## config.mk

```make
export PLATFORM = ihp-sg13g2
export DESIGN_NAME = tx_8b10b_framer
export DESIGN_NICKNAME = d
export VERILOG_FILES = /design/src/rtl/line8b10b_pkg.sv /design/src/rtl/crc8_byte.sv /design/src/rtl/tx_8b10b_framer.sv
export SDC_FILE = /design/constraint.sdc
export NUM_CORES = 1
export LEC_CHECK = 0
export BUFFER_PORTS_ARGS = -buffer_cell sg13g2_buf_2
export CAP_MARGIN = 20
export CORE_AREA = 18 18 81 84
export DETAILED_ROUTE_END_ITERATION = 6
export DIE_AREA = 0 0 99 102
export HOLD_SLACK_MARGIN = 0.06
export PLACE_DENSITY_LB_ADDON = 0.1
export SYNTH_ARGS = -nofsm -noshare
export SYNTH_HDL_FRONTEND = slang
export SYNTH_SLANG_ARGS = --single-unit
```

## constraint.sdc

```tcl
create_clock -name i_clk -period 1 [get_ports i_clk]
set_input_delay 0.1 -clock i_clk [delete_from_list [all_inputs] [get_ports i_clk]]
set_output_delay 0.1 -clock i_clk [all_outputs]
set_load 0.03 [all_outputs]
```

## src/rtl/line8b10b_pkg.sv

```systemverilog
// Shared constants and types for the 8B/10B transmit framer.
// K-codes, framer state encoding and the CRC-8 polynomial.
package line8b10b_pkg;

    localparam logic [7:0] K28_5     = 8'hBC;
    localparam logic [7:0] K27_7     = 8'hFB;
    localparam logic [7:0] K29_7     = 8'hFD;
    localparam logic [7:0] CRC8_POLY = 8'h07;

    typedef enum logic [1:0] {
        IDLE,
        DATA,
        CRC,
        EOF
    } state_e;

endpackage

```

## src/rtl/crc8_byte.sv

```systemverilog
// Combinational one-byte CRC-8 step (poly 0x07, MSB-first).
// Ports: crc_in, data -> crc_out.
module crc8_byte
    import line8b10b_pkg::*;
(
    input  logic [7:0] crc_in,
    input  logic [7:0] data,
    output logic [7:0] crc_out
);

    logic [7:0] c;

    always_comb begin
        c = crc_in ^ data;
        for (int i = 0; i < 8; i++) begin
            if (c[7]) begin
                c = {c[6:0], 1'b0} ^ CRC8_POLY;
            end else begin
                c = {c[6:0], 1'b0};
            end
        end
        crc_out = c;
    end

endmodule

```

## src/rtl/tx_8b10b_framer.sv

```systemverilog
// Byte stream -> per-clock 8B/10B character stream with SOF/EOF framing.
// Ports: i_clk, i_reset (sync, high), i_tdata/i_tvalid/i_tlast/o_tready
// byte handshake, o_data/o_datak encoder character, o_busy, o_underrun.
// Optional CRC-8 trailer byte: define TX_8B10B_FRAMER_CRC8_EN.
module tx_8b10b_framer
    import line8b10b_pkg::*;
#(
    parameter int ALIGN_INTERVAL = 64,
    parameter int MIN_IFG        = 2
) (
    input  logic       i_clk,
    input  logic       i_reset,
    input  logic [7:0] i_tdata,
    input  logic       i_tvalid,
    input  logic       i_tlast,
    output logic       o_tready,
    output logic [7:0] o_data,
    output logic       o_datak,
    output logic       o_busy,
    output logic       o_underrun
);

    localparam int AW = $clog2(ALIGN_INTERVAL + 1);
    localparam int IW = (MIN_IFG > 0) ? $clog2(MIN_IFG + 1) : 1;

    state_e        state_q, state_d;
    logic [AW-1:0] align_cnt_q, align_cnt_d;
    logic [IW-1:0] ifg_cnt_q, ifg_cnt_d;
    logic [7:0]    data_q, data_d;
    logic          datak_q, datak_d;
    logic          busy_q, busy_d;
    logic          underrun_q, underrun_d;
    logic          align_due;
    logic          is_comma;

`ifdef TX_8B10B_FRAMER_CRC8_EN
    logic [7:0] crc_q, crc_d, crc_next;

    crc8_byte u_crc (
        .crc_in  (crc_q),
        .data    (i_tdata),
        .crc_out (crc_next)
    );
`endif

    assign align_due = (align_cnt_q == AW'(ALIGN_INTERVAL));
    assign o_tready  = (state_q == DATA) && !align_due;

    always_comb begin
        state_d    = state_q;
        ifg_cnt_d  = ifg_cnt_q;
        data_d     = K28_5;
        datak_d    = 1'b1;
        busy_d     = 1'b0;
        underrun_d = 1'b0;
`ifdef TX_8B10B_FRAMER_CRC8_EN
        crc_d      = crc_q;
`endif
        unique case (state_q)
            IDLE: begin
                if (ifg_cnt_q != '0) begin
                    ifg_cnt_d = ifg_cnt_q - IW'(1);
                end else if (i_tvalid) begin
                    data_d  = K27_7;
                    busy_d  = 1'b1;
                    state_d = DATA;
`ifdef TX_8B10B_FRAMER_CRC8_EN
                    crc_d   = 8'h00;
`endif
                end
            end
            DATA: begin
                busy_d = 1'b1;
                if (align_due) begin
                    // forced comma: byte stays on the bus
                end else if (i_tvalid) begin
                    data_d  = i_tdata;
                    datak_d = 1'b0;
`ifdef TX_8B10B_FRAMER_CRC8_EN
                    crc_d   = crc_next;
                    if (i_tlast) state_d = CRC;
`else
                    if (i_tlast) state_d = EOF;
`endif
                end else begin
                    underrun_d = 1'b1;
                end
            end
`ifdef TX_8B10B_FRAMER_CRC8_EN
            CRC: begin
                data_d  = crc_q;
                datak_d = 1'b0;
                busy_d  = 1'b1;
                state_d = EOF;
            end
`endif
            EOF: begin
                data_d    = K29_7;
                busy_d    = 1'b1;
                ifg_cnt_d = IW'(MIN_IFG);
                state_d   = IDLE;
            end
            default: begin
                state_d = IDLE;
            end
        endcase

        // run length of non-comma characters for receiver alignment
        is_comma = datak_d && (data_d == K28_5);
        if (is_comma) begin
            align_cnt_d = '0;
        end else if (align_due) begin
            align_cnt_d = align_cnt_q;
        end else begin
            align_cnt_d = align_cnt_q + AW'(1);
        end
    end

    always_ff @(posedge i_clk) begin
        if (i_reset) begin
            state_q     <= IDLE;
            align_cnt_q <= '0;
            ifg_cnt_q   <= '0;
            data_q      <= K28_5;
            datak_q     <= 1'b1;
            busy_q      <= 1'b0;
            underrun_q  <= 1'b0;
`ifdef TX_8B10B_FRAMER_CRC8_EN
            crc_q       <= 8'h00;
`endif
        end else begin
            state_q     <= state_d;
            align_cnt_q <= align_cnt_d;
            ifg_cnt_q   <= ifg_cnt_d;
            data_q      <= data_d;
            datak_q     <= datak_d;
            busy_q      <= busy_d;
            underrun_q  <= underrun_d;
`ifdef TX_8B10B_FRAMER_CRC8_EN
            crc_q       <= crc_d;
`endif
        end
    end

    assign o_data     = data_q;
    assign o_datak    = datak_q;
    assign o_busy     = busy_q;
    assign o_underrun = underrun_q;

endmodule

```

# Word-level counts from Yosys, hierarchy flattened
# Index checks and enable logic that the tools add are counted.
# word_totals
register_bits,22
latch_bits,0
memories,0
mem_bits_rw,0
output_inout_bits,12
mem_bits_ro,0
# classes
n_eq_ne,10
n_addsub,2
magnitude_cmp,0
bitwise,1
n_reduce_logical,11
n_div,0
n_mux,19
shifts,0
multipliers,0
# op_table
operator,n
case mux 8 bit (3 select lines),1
two-way mux 8 bit,2
two-way mux 7 bit,2
two-way mux 2 bit,6
!= test 2 bit (second input constant),6
== test 8 bit (second input constant),1
case mux 2 bit (2 select lines),2
adder 7 x 1 -> 7 bit (second input constant),1
== test 7 bit (second input constant),1
two-way mux 1 bit,5
AND reduction 5 bit,1
nonzero test 2 bit,2
OR reduction 2 bit,2
OR reduction 3 bit,1
== test 2 x 1 -> 1 bit (second input constant),1
== test 2 bit (second input constant),1
logical AND 1 bit,2
zero test 2 bit,1
case mux 1 bit (2 select lines),1
AND reduction 2 bit,1
subtractor 2 x 1 -> 2 bit (second input constant),1
zero test 1 bit,1
inverter 1 bit,1

# Longest topological paths before layout
# Gate-level depths: netlist (run 1).
# logic_depth
word_depth,6
depth_mapped,6
depth_no_buf,5

# Worst setup path before layout (run 1)
# OpenSTA, ideal clock, no wires.
# synth_timing
kind,reg-to-reg
start,reg align_cnt_q[0]
end,"reg data_q[1], in the netlist o_data[1]"
stages_incl_launch_ff,6
slack_ns,0.113
path_buffers,1
setup_ns,0.119
synth_period_minus_slack_ns,0.887
arrival_time_ns,0.768
path_cell_list,dfrbpq_1 -> nor3_2 -> nand4_1 -> and2_1 -> buf_4 -> a21o_1
# synth_between
elab_chain_cells,3
# synth_rtl
element,line,rtl
"start, declared",tx_8b10b_framer.sv:27,"logic [AW-1:0] align_cnt_q, align_cnt_d;"
"start signal, assigned",tx_8b10b_framer.sv:133,align_cnt_q <= align_cnt_d;
== test 7 bit,tx_8b10b_framer.sv:46,assign align_due = (align_cnt_q == AW'(ALIGN_INTERVAL));
two-way mux 8 bit,tx_8b10b_framer.sv:74,if (align_due) begin
case mux 8 bit (3 select lines),tx_8b10b_framer.sv:59,unique case (state_q)
"end signal, assigned",tx_8b10b_framer.sv:135,data_q <= data_d;
"end, declared",tx_8b10b_framer.sv:29,"logic [7:0] data_q, data_d;"
# Every way passes these cells.
# A chain may end at the register's enable or synchronous reset.

# Final worst setup path (run 1)
# layout_timing
start,reg align_cnt_q[5]
end,out o_tready
# layout_between
elab_chain_cells,3
# layout_rtl
element,line,rtl
== test 7 bit,tx_8b10b_framer.sv:46,
zero test 1 bit,tx_8b10b_framer.sv:47,assign o_tready = (state_q == DATA) && !align_due;
logical AND 1 bit,tx_8b10b_framer.sv:47,
"end, declared",tx_8b10b_framer.sv:16,"output logic o_tready,"
# Every way passes these cells.

==> metrics.txt, run 1 <==
multiplexer area fraction after synthesis 0; reg2reg path depth 7; global router's overall resource usage 0.0420; fin nets 173; setup slack on the worst flop-to-flop path 0.04 ns; Wirelength per Cell 18.0 microns; count of endpoints failing hold in the final timing report 0; startpoint of the most critical hold path i_tdata[6]; later-pin clock latency in the skew report 0.20 ns; Metal4 Resource Use GR 0; antenna violations before repair 0; data arrival time of the worst path 0.91 ns; starting DRC count in detailed routing 42; io pins 24; depth of the worst hold-timing path 3; outcome finished, violations left; sequential-to-total area share from yosys stat 0.625; number of global-route vias before repair 725; tap cells 0; post-route clock period utilization 1.01; Post-Syn Instances 90; area share of xor/xnor cells in the synthesized design 0.0505; Required @ worst endpoint 0.90 ns; endpoint type of the worst setup path primary output; critical path type flip-flop to primary output; #FFs+latches synth 22; Power Density 676 nW/um^2; overall via count from detail_route 750; GR peak layer Metal2; Slew @ Worst Pin 0.150 ns; peak supply drop 3950 uV; horizontal die dimension 99 microns; Metal3 routing resource usage after global routing 0.0661; number of setup violations in the final report 1; final routed DRC violation total 0; number of buffers inserted by port buffering 23; yosys warns 1; iteration count of the initial detailed-routing pass 4; clock slew at reported path FFs 0.06 ns; Inserted Clock Buffers 5; critical path launch point type flip-flop; area overhead of the layout relative to synthesis 39.3%; clock skew 0.00928 ns; post-synthesis area per instance 19.2 sq um; global route overflow 0; final non-filler cell area 2400 sq um; setup slack of the critical path after layout -0.00996 ns; max-cap check violation count 0; simple-gate share of the synthesized area 0.202; # diodes 0; standard-cell rows 17; maximum number of pins on one net before global-route repair 9; global-route wire length before repair 4380 microns; overall die height 102 microns; pins over their fanout limit 0; total routed wirelength 2910 microns; Placed Cells 136; die outline area 10,100 sq um; dominant combinational cell family by area after synthesis simple AND/OR/NAND/NOR gates; Final Total Pwr 0.00162 W; drt via density 4.66; start of the worst register-to-register path align_cnt_q[5]$_SDFFE_PP0N_; Initial Util 0.430; standard cell area after detailed placement 2090 sq um; gpl congestion 0.451; master cell of the clock root buffer sg13g2_buf_2; fraction of Metal2 tracks used by global routing 0.106; setup repair after global routing missed its margin yes; number of nets still failing antenna checks after routing 0; Hold Crit Endpoint o_data[6]$_SDFF_PP0_; detailed-placement wirelength estimate 2050 microns; ratio of cells with drive above 1 in the final layout 0.261; number of H-tree levels 2; Final min period 1.01 ns; total count of max-transition violations in the final report 0; maximum net fanout on the critical path 3; number of library cell types mapped by synthesis 24; static leakage 112 nW; placeable core region 4010 sq um; Tightest Hold Check Type input port to flip-flop; post-placement worst setup slack 0.0171 ns; buffers from clock root to sink, at most 2; non-filler instance count after layout 161; fmax 0.990 GHz; Layout Utilization 0.599; violations in the final reports setup timing; end of the worst register-to-register path o_data[5]$_SDFF_PP1_; CTS tree built; normalized max-slew margin 0.940; mapped cell area 1720 sq um; area fraction in compound gates after synthesis 0.0747; CTS sink count 22
## how the worst max path moves through the flow
stage | from | to | slack (ns)
floorplan | align_cnt_q[0]$_SDFFE_PP0N_ | o_data[1]$_SDFF_PP0_ | 0.11
global placement | state_q[0]$_SDFFE_PP0P_ | align_cnt_q[1]$_SDFFE_PP0N_ | 0.05
detailed placement | state_q[0]$_SDFFE_PP0P_ | o_data[6]$_SDFF_PP0_ | 0.02
CTS | align_cnt_q[5]$_SDFFE_PP0N_ | o_tready | -0.02
global route | align_cnt_q[5]$_SDFFE_PP0N_ | o_tready | -0.12
finish | align_cnt_q[5]$_SDFFE_PP0N_ | o_tready | -0.01
## cell families after synthesis
group / after synthesis
AO/OA/AOI/OAI: 13
AND/OR/NAND/NOR: 37
buffers and inverters: 11
other: 1
XOR/XNOR: 6
flip-flops: 22
## per-layer routing
| layer | vias up | routed length (microns) |
|---|---|---|
| Metal1 | 433 | - |
| Metal4 | 0 | 59 |
| Metal3 | 14 | 1250 |
| Metal2 | 303 | 1590 |
| Metal5 | - | 0 |
## flip-flops by register name, summed over array words and instances, names as in the netlist
register,count
o_data,8
ifg_cnt_q,2
o_datak,1
o_underrun,1
align_cnt_q,7
o_busy,1
state_q,2
## cells in the final DEF (no fill, tap or decap)
master,n
sg13g2_buf_1,10
sg13g2_nand2b_1,5
sg13g2_tiehi,22
sg13g2_a221oi_1,1
sg13g2_inv_1,11
sg13g2_and2_1,7
sg13g2_and4_1,1
sg13g2_a22oi_1,1
sg13g2_and2_2,1
sg13g2_xor2_1,1
sg13g2_inv_4,1
sg13g2_dlygate4sd3_1,10
sg13g2_dfrbpq_1,16
sg13g2_nand2_1,3
sg13g2_and4_2,1
sg13g2_and3_1,1
sg13g2_xnor2_1,5
sg13g2_or3_1,1
sg13g2_nor2_1,4
sg13g2_dfrbpq_2,6
sg13g2_nand3_1,3
sg13g2_nand4_1,1
sg13g2_buf_2,29
sg13g2_nor2_2,1
sg13g2_a21oi_2,2
sg13g2_o21ai_1,4
sg13g2_nor2b_1,3
sg13g2_nor3_2,1
sg13g2_nor3_1,4
sg13g2_a21o_1,1
sg13g2_a21oi_1,4
## synthesized netlist by cell type, drive strengths merged
library cell	n	area, sq um
nor2b	3	27.2
o21ai	4	36.3
nand2b	5	45.4
buf	1	14.5
a21o	1	12.7
a221oi	1	14.5
or3	1	12.7
nor2	5	36.3
xor2	1	14.5
tiehi	1	7.26
nor3	5	52.6
and2	8	72.6
a22oi	1	10.8
inv	10	59.9
and4	2	29.0
dfrbpq	22	1080
a21oi	6	54.4
nand4	1	10.9
and3	1	12.7
nand3	3	27.2
nand2	3	21.8
xnor2	5	72.6
## cell type report
class | count | area, sq um
multi-input combinational | 56 | 582
fill | 221 | 1610
inverter | 10 | 59.9
tie | 22 | 160
clock inverter | 2 | 10.9
sequential | 22 | 1090
timing repair buffer | 44 | 454
clock buffer | 5 | 45.4
## critical path: stages, from the launching register on
cell and delay, ns:
sg13g2_dfrbpq_2 0.21, sg13g2_nor3_2 0.08, sg13g2_nand4_1 0.14, sg13g2_buf_2 0.11
sg13g2_nor2b_1 0.07, sg13g2_buf_2 0.11
## stage by stage
step | hold slack, ns | TNS, ns
2_1_floorplan | 0.156 | 0
3_3_place_gp | 0.243 | 0
3_5_place_dp | 0.241 | 0
4_1_cts | 0.0659 | -0.0185
5_1_grt | 0.0661 | -0.589
6_report | 0.0896 | -0.00996
## repair_timing
item	in CTS	in global routing
pin swaps	1	3
hold buffers	7	3
endpoints found under the hold margin	9	3
resized for setup	6	6
setup buffers	2	6
setup endpoints to repair	2	5
## power by group
part / switching, W / total (W) / internal, W
clock: 0.000179 / 0.000285 / 0.000106
sequential: 0.00000828 / 0.00120 / 0.00119
combinational: 0.0000736 / 0.000141 / 0.0000674
total: 0.000261 / 0.00162 / 0.00136
Power figures use the tool's default switching activity.
==> inputs of run 2 (changes only) <==
Settings changed: REMOVE_ABC_BUFFERS from default to 1.
==> run 2 against run 1 <==
The run now ends clean. Sequential share of layout area down 0.48 points. Via count increased by 0.93%. Die area unchanged. Clock skew decreased by 0.0023 ns. Cell area increased by 0.91%. Maximum frequency rose by 2.1%. Clock-buffer cell count did not move. Flip-flop and latch count unchanged. Routed wire length up 0.31%. Worst setup slack improved by 0.020 ns. Combinational power increased by 6%. Highest routed layer unchanged.
==> metrics.txt, run 2 (synthesized netlist as in run 1, its figures left out) <==
gpl congestion 0.436 (-3.5%); accumulated negative setup slack 0 ns (+0.00996 ns); critical path type flip-flop to primary output; die outline area 10,100 sq um (unchanged); global route overflow 0 (unchanged); number of buffers inserted by port buffering 23 (unchanged); non-filler instance count after layout 162 (+0.62%); Clock Power Share 0.176 (about the same); total count of max-transition violations in the final report 0 (unchanged); pins over their fanout limit 0 (unchanged); global-route wire length before repair 4740 microns (+8.2%); fin nets 174 (+0.58%); Sw Pwr 0.000264 W (+1.4%); # diodes 0 (unchanged); later-pin clock latency in the skew report 0.20 ns (about the same); Placed Cells 138 (+1.5%); tap cells 0 (unchanged); peak supply drop 4600 uV (+17%); number of setup violations in the final report 0 (-1); maximum net fanout on the critical path 2 (-1); normalized max-slew margin 0.948 (+0.00731); end of the critical path o_tready; area overhead of the layout relative to synthesis 40.5%; Tightest Hold Check Type input port to flip-flop; share of power burned in combinational logic 0.092 (+0.005); CTS sink count 22 (unchanged); maximum number of pins on one net before global-route repair 9 (unchanged); master cell of the clock root buffer sg13g2_buf_2; start of the worst register-to-register path align_cnt_q[4]$_SDFFE_PP0N_; number of global-route vias before repair 798 (+10%); placeable core region 4010 sq um (unchanged); end of the worst register-to-register path align_cnt_q[0]$_SDFFE_PP0N_; fraction of power consumed by sequential logic 0.732 (-0.006); drt via density 4.67 (+0.31%); number of H-tree levels 2 (unchanged); starting DRC count in detailed routing 16 (-62%); number of flip-flops under the largest register name 8 (unchanged); final routed DRC violation total 0 (unchanged); static leakage 111 nW (-1.4%); CTS tree built; Wirelength per Cell 18.0 microns (-0.31%); number of nets still failing antenna checks after routing 0 (unchanged); buffers from clock root to sink, at most 2 (unchanged); ratio of cells with drive above 1 in the final layout 0.253 (-0.00778); outcome completed; setup slack on the worst flop-to-flop path 0.02 ns (-0.02 ns); overall die height 102 microns (unchanged); Filler Cell Count 224 (+1.4%); overall via count from detail_route 757 (+0.93%); CP Launch Point align_cnt_q[0]$_SDFFE_PP0N_; iteration count of the initial detailed-routing pass 3 (-1); Final Total Pwr 0.00163 W (+0.53%); Required @ worst endpoint 0.90 ns (about the same); design internal power 0.00137 W (+0.36%); post-route clock period utilization 0.989 (-0.0205); Power Density 673 nW/um^2 (-0.38%); Initial Util 0.430 (unchanged); endpoint type of the worst setup path primary output; clock skew 0.00694 ns (-0.00234 ns); final non-filler cell area 2420 sq um (+0.91%); Final min period 0.989 ns (-0.0205 ns); Slew @ Worst Pin 0.131 ns (-0.0183 ns); worst hold slack 0.199 ns (+0.110 ns); standard cell area after detailed placement 2110 sq um (+0.69%); switching part of the total 0.162 (+0.00139); detailed-placement wirelength estimate 2080 microns (+1.2%); most common library cell in the layout ignoring fill and taps sg13g2_buf_2; setup repair after global routing missed its margin yes; antenna violations before repair 0 (unchanged); clock slew at reported path FFs 0.07 ns (about the same); data arrival time of the worst path 0.89 ns (-0.02 ns); Inserted Clock Buffers 5 (unchanged); reg2reg path depth 7 (unchanged); count of endpoints failing hold in the final timing report 0 (unchanged); max-cap check violation count 0 (unchanged); horizontal die dimension 99 microns (unchanged); fmax 1.01 GHz (+2.1%); io pins 24 (unchanged); total routed wirelength 2910 microns (+0.31%); global router's overall resource usage 0.0443 (+0.00229); top library cells by usage in the layout, fill and taps aside sg13g2_buf_2, sg13g2_tiehi, sg13g2_dfrbpq_1, sg13g2_inv_1, sg13g2_dlygate4sd3_1; critical path launch point type flip-flop; standard-cell rows 17 (unchanged)
[run 2: area by class of cell]
class	count	area (sq um)	share of cell area
sequential	22	1090	0.449
multi-input combinational	56	575	0.237
timing repair buffer	45	484	0.200
tie	22	160	0.0659
inverter	10	59.9	0.0247
clock buffer	5	45.4	0.0187
clock inverter	2	10.9	0.00449
[run 2: layer usage]
| metal | wire, microns | global-route usage | up-vias |
|---|---|---|---|
| Metal5 | 0 | 0 | - |
| Metal4 | 17 | 0 | 0 |
| Metal3 | 1210 | 0.0691 | 7 |
| Metal2 | 1680 | 0.112 | 314 |
| Metal1 | - | - | 436 |
[run 2: metrics by stage]
stage,utilization,setup WS [ns]
after floorplan,-,0.106
after global placement,0.525,0.0806
after detailed placement,0.525,0.0921
after CTS,0.588,-0.00840
after global routing,0.604,-0.101
final,0.604,0.0105
[run 2: power groups by stage]
stage / Combinational [W] / Clock [W] / Sequential [W]
floorplan: 0.0000452 / 0 / 0.00123
global placement: 0.000114 / 0 / 0.00121
detailed placement: 0.000115 / 0 / 0.00121
CTS: 0.000140 / 0.000306 / 0.00119
global route: 0.000164 / 0.000340 / 0.00119
finish: 0.000150 / 0.000288 / 0.00119
[run 2: how the worst min path moves through the flow]
stage	start	to	slack [ns]	cells past startpoint
final	i_tvalid	o_busy$_SDFF_PP0_	0.20	4
after global routing	i_tvalid	state_q[0]$_SDFFE_PP0P_	0.18	4
after CTS	i_tdata[0]	o_data[0]$_SDFF_PP0_	0.06	3
after detailed placement	i_tvalid	o_underrun$_SDFF_PP0_	0.25	2
after global placement	i_tvalid	o_underrun$_SDFF_PP0_	0.25	2
after floorplan	i_reset	ifg_cnt_q[1]$_SDFFE_PP0P_	0.16	1
[run 2: repair_timing]
item | 4_1_cts | 5_1_grt
setup buffers | 6 | 0
pin swaps | 2 | 1
hold buffers | 8 | 3
resized for setup | 5 | 8
endpoints found under the hold margin | 10 | 3
setup endpoints to repair | 1 | 14
[run 2: critical path: stages (launching register included)]
cell             delay, ns
sg13g2_dfrbpq_2       0.20
sg13g2_nor3_2         0.09
sg13g2_nand4_1        0.12
sg13g2_buf_1          0.11
sg13g2_nor2b_2        0.09
sg13g2_buf_8          0.08
==> inputs of run 3 (changes only) <==
Settings changed: CTS_BUF_LIST from default to sg13g2_buf_16.
==> run 3 against run 2 <==
Core utilization is 1.5 points lower. Hold slack worse by 0.091 ns. Maximum frequency increased by 6.6%. Register-to-register slack gained 0.08 ns. Clock-buffer cell count unchanged. Clock power grew to 3.5 times the previous value. Cell area decreased by 2.5%. Sequential share of layout area increased by 0.83 points. Critical path type unchanged. Largest power group unchanged.
==> metrics.txt, run 3 (synthesized netlist as in run 1, its figures left out) <==
cell-by-cell listing of the critical path nor3_2 -> nand4_1 -> buf_2 -> nor2b_2 -> buf_4; fin nets 157 (-9.8%); global route overflow 0 (unchanged); iteration count of the initial detailed-routing pass 4 (+1); Power Density 983 nW/um^2 (+46%); # diodes 0 (unchanged); Slowest cell on crit path sg13g2_dfrbpq_2; pins over their fanout limit 0 (unchanged); static leakage 115 nW (+3.7%); CTS tree built; gpl congestion 0.436 (unchanged); number of nets still failing antenna checks after routing 0 (unchanged); master cell of the clock root buffer sg13g2_buf_16; final non-filler cell area 2360 sq um (-2.5%); total count of max-transition violations in the final report 0 (unchanged); standard cell area after detailed placement 2110 sq um (unchanged); number of H-tree levels 2 (unchanged); worst path buffer plus inverter count 2 (unchanged); Final min period 0.928 ns (-0.0613 ns); final routed DRC violation total 0 (unchanged); Inserted Clock Buffers 5 (unchanged); Stages on worst setup path 5 (unchanged); Initial Util 0.430 (unchanged); overall die height 102 microns (unchanged); worst hold slack 0.108 ns (-0.0910 ns); post-route clock period utilization 0.928 (-0.0613); standard-cell rows 17 (unchanged); CTS sink count 22 (unchanged); maximum net fanout on the critical path 3 (+1); fmax 1.08 GHz (+6.6%); Required @ worst endpoint 0.90 ns (about the same); number of setup violations in the final report 0 (unchanged); normalized max-slew margin 0.930 (-0.0171); top library cells by usage in the layout, fill and taps aside sg13g2_buf_2, sg13g2_tiehi, sg13g2_dfrbpq_1, sg13g2_inv_1, sg13g2_and2_1; starting DRC count in detailed routing 10 (-6); Top Family by Delay on Critical Path simple AND/OR/NAND/NOR gates; Filler Cell Count 228 (+1.8%); tap cells 0 (unchanged); area overhead of the layout relative to synthesis 37.1%; total routed wirelength 2590 microns (-11%); maximum number of pins on one net before global-route repair 9 (unchanged); number of flip-flops under the largest register name 8 (unchanged); Wirelength per Cell 17.9 microns (-0.70%); peak supply drop 8590 uV (+87%); global-route wire length before repair 4340 microns (-8.4%); depth of the worst hold-timing path 2 (-2); io pins 24 (unchanged); critical path launch point type flip-flop; drt via density 4.77 (+2.0%); horizontal die dimension 99 microns (unchanged); most common library cell in the layout ignoring fill and taps sg13g2_buf_2; critical path type flip-flop to primary output; total of hold buffers inserted after clock tree synthesis 0 (-8); detailed-placement wirelength estimate 2080 microns (unchanged); die outline area 10,100 sq um (unchanged); outcome completed; number of cells upsized or downsized after cts 0 (-5); delay of the slowest cell on the worst path 0.19 ns (about the same); endpoint type of the worst setup path primary output; number of global-route vias before repair 744 (-6.8%); accumulated negative setup slack 0 ns (unchanged); reg2reg path depth 5 (-2); antenna violations before repair 0 (unchanged); clock slew at reported path FFs 0.02 ns (-0.05 ns); setup repair after global routing missed its margin no; setup slack on the worst flop-to-flop path 0.10 ns (+0.08 ns); global router's overall resource usage 0.0409 (-0.00344); data arrival time of the worst path 0.83 ns (-0.06 ns); overall via count from detail_route 691 (-8.7%); later-pin clock latency in the skew report 0.13 ns (-0.07 ns); Tightest Hold Check Type input port to flip-flop; Post CTS Setup Buffer Count 0 (-6); count of endpoints failing hold in the final timing report 0 (unchanged); ratio of cells with drive above 1 in the final layout 0.241 (-0.0117); number of buffers inserted by port buffering 23 (unchanged); clock skew 0.00138 ns (-0.00557 ns); buffers from clock root to sink, at most 2 (unchanged); max-cap check violation count 0 (unchanged); Slew @ Worst Pin 0.174 ns (+0.0429 ns); placeable core region 4010 sq um (unchanged)
-- run 3: changes by cell type in the layout (fill, tap and decap cells not counted) --
cell,delta
sg13g2_buf_16,+5
sg13g2_buf_2,-5
sg13g2_buf_8,-1
sg13g2_and3_2,-1
sg13g2_dfrbpq_1,+4
sg13g2_dlygate4sd3_1,-11
sg13g2_buf_1,-6
sg13g2_buf_4,+1
sg13g2_and4_2,-1
sg13g2_and4_1,+1
sg13g2_and3_1,+1
sg13g2_dfrbpq_2,-4
-- run 3: area by class of cell --
| type | count | area (sq um) | area share |
|---|---|---|---|
| Inverter | 10 | 59.9 | 0.0253 |
| Tie cell | 22 | 160 | 0.0676 |
| Sequential cell | 22 | 1080 | 0.457 |
| Timing Repair Buffer | 28 | 252 | 0.107 |
| Clock inverter | 2 | 10.9 | 0.00461 |
| Clock buffer | 5 | 227 | 0.0960 |
| Multi-Input combinational cell | 56 | 573 | 0.243 |
-- run 3: final timing paths --
path	start	to
max	align_cnt_q[5]$_SDFFE_PP0N_	o_tready
min	i_tvalid	o_underrun$_SDFF_PP0_
max reg2reg	align_cnt_q[0]$_SDFFE_PP0N_	align_cnt_q[6]$_SDFFE_PP0N_
min reg2reg	align_cnt_q[6]$_SDFFE_PP0N_	align_cnt_q[6]$_SDFFE_PP0N_
-- run 3: report_power, final --
| group | total [W] | internal, W | switching (W) |
|---|---|---|---|
| clock | 0.00100 | 0.000733 | 0.000268 |
| combinational | 0.000116 | 0.0000463 | 0.0000701 |
| sequential | 0.00120 | 0.00120 | 0.00000689 |
| total | 0.00232 | 0.00198 | 0.000345 |
-- run 3: stage by stage --
step / utilization / setup WS, ns / cells / total power (W)
after floorplan: - / 0.106 / 110 / 0.00128
after global placement: 0.525 / 0.0806 / 138 / 0.00133
after detailed placement: 0.525 / 0.0921 / 138 / 0.00133
after CTS: 0.585 / 0.00568 / 145 / 0.00234
after global routing: 0.589 / 0.00539 / 145 / 0.00240
final: 0.589 / 0.0718 / 145 / 0.00232
-- run 3: routing by layer --
layer / global-route usage / wire [microns]
Metal5: 0 / 0
Metal4: 0 / 5
Metal3: 0.0647 / 1170
Metal2: 0.102 / 1420
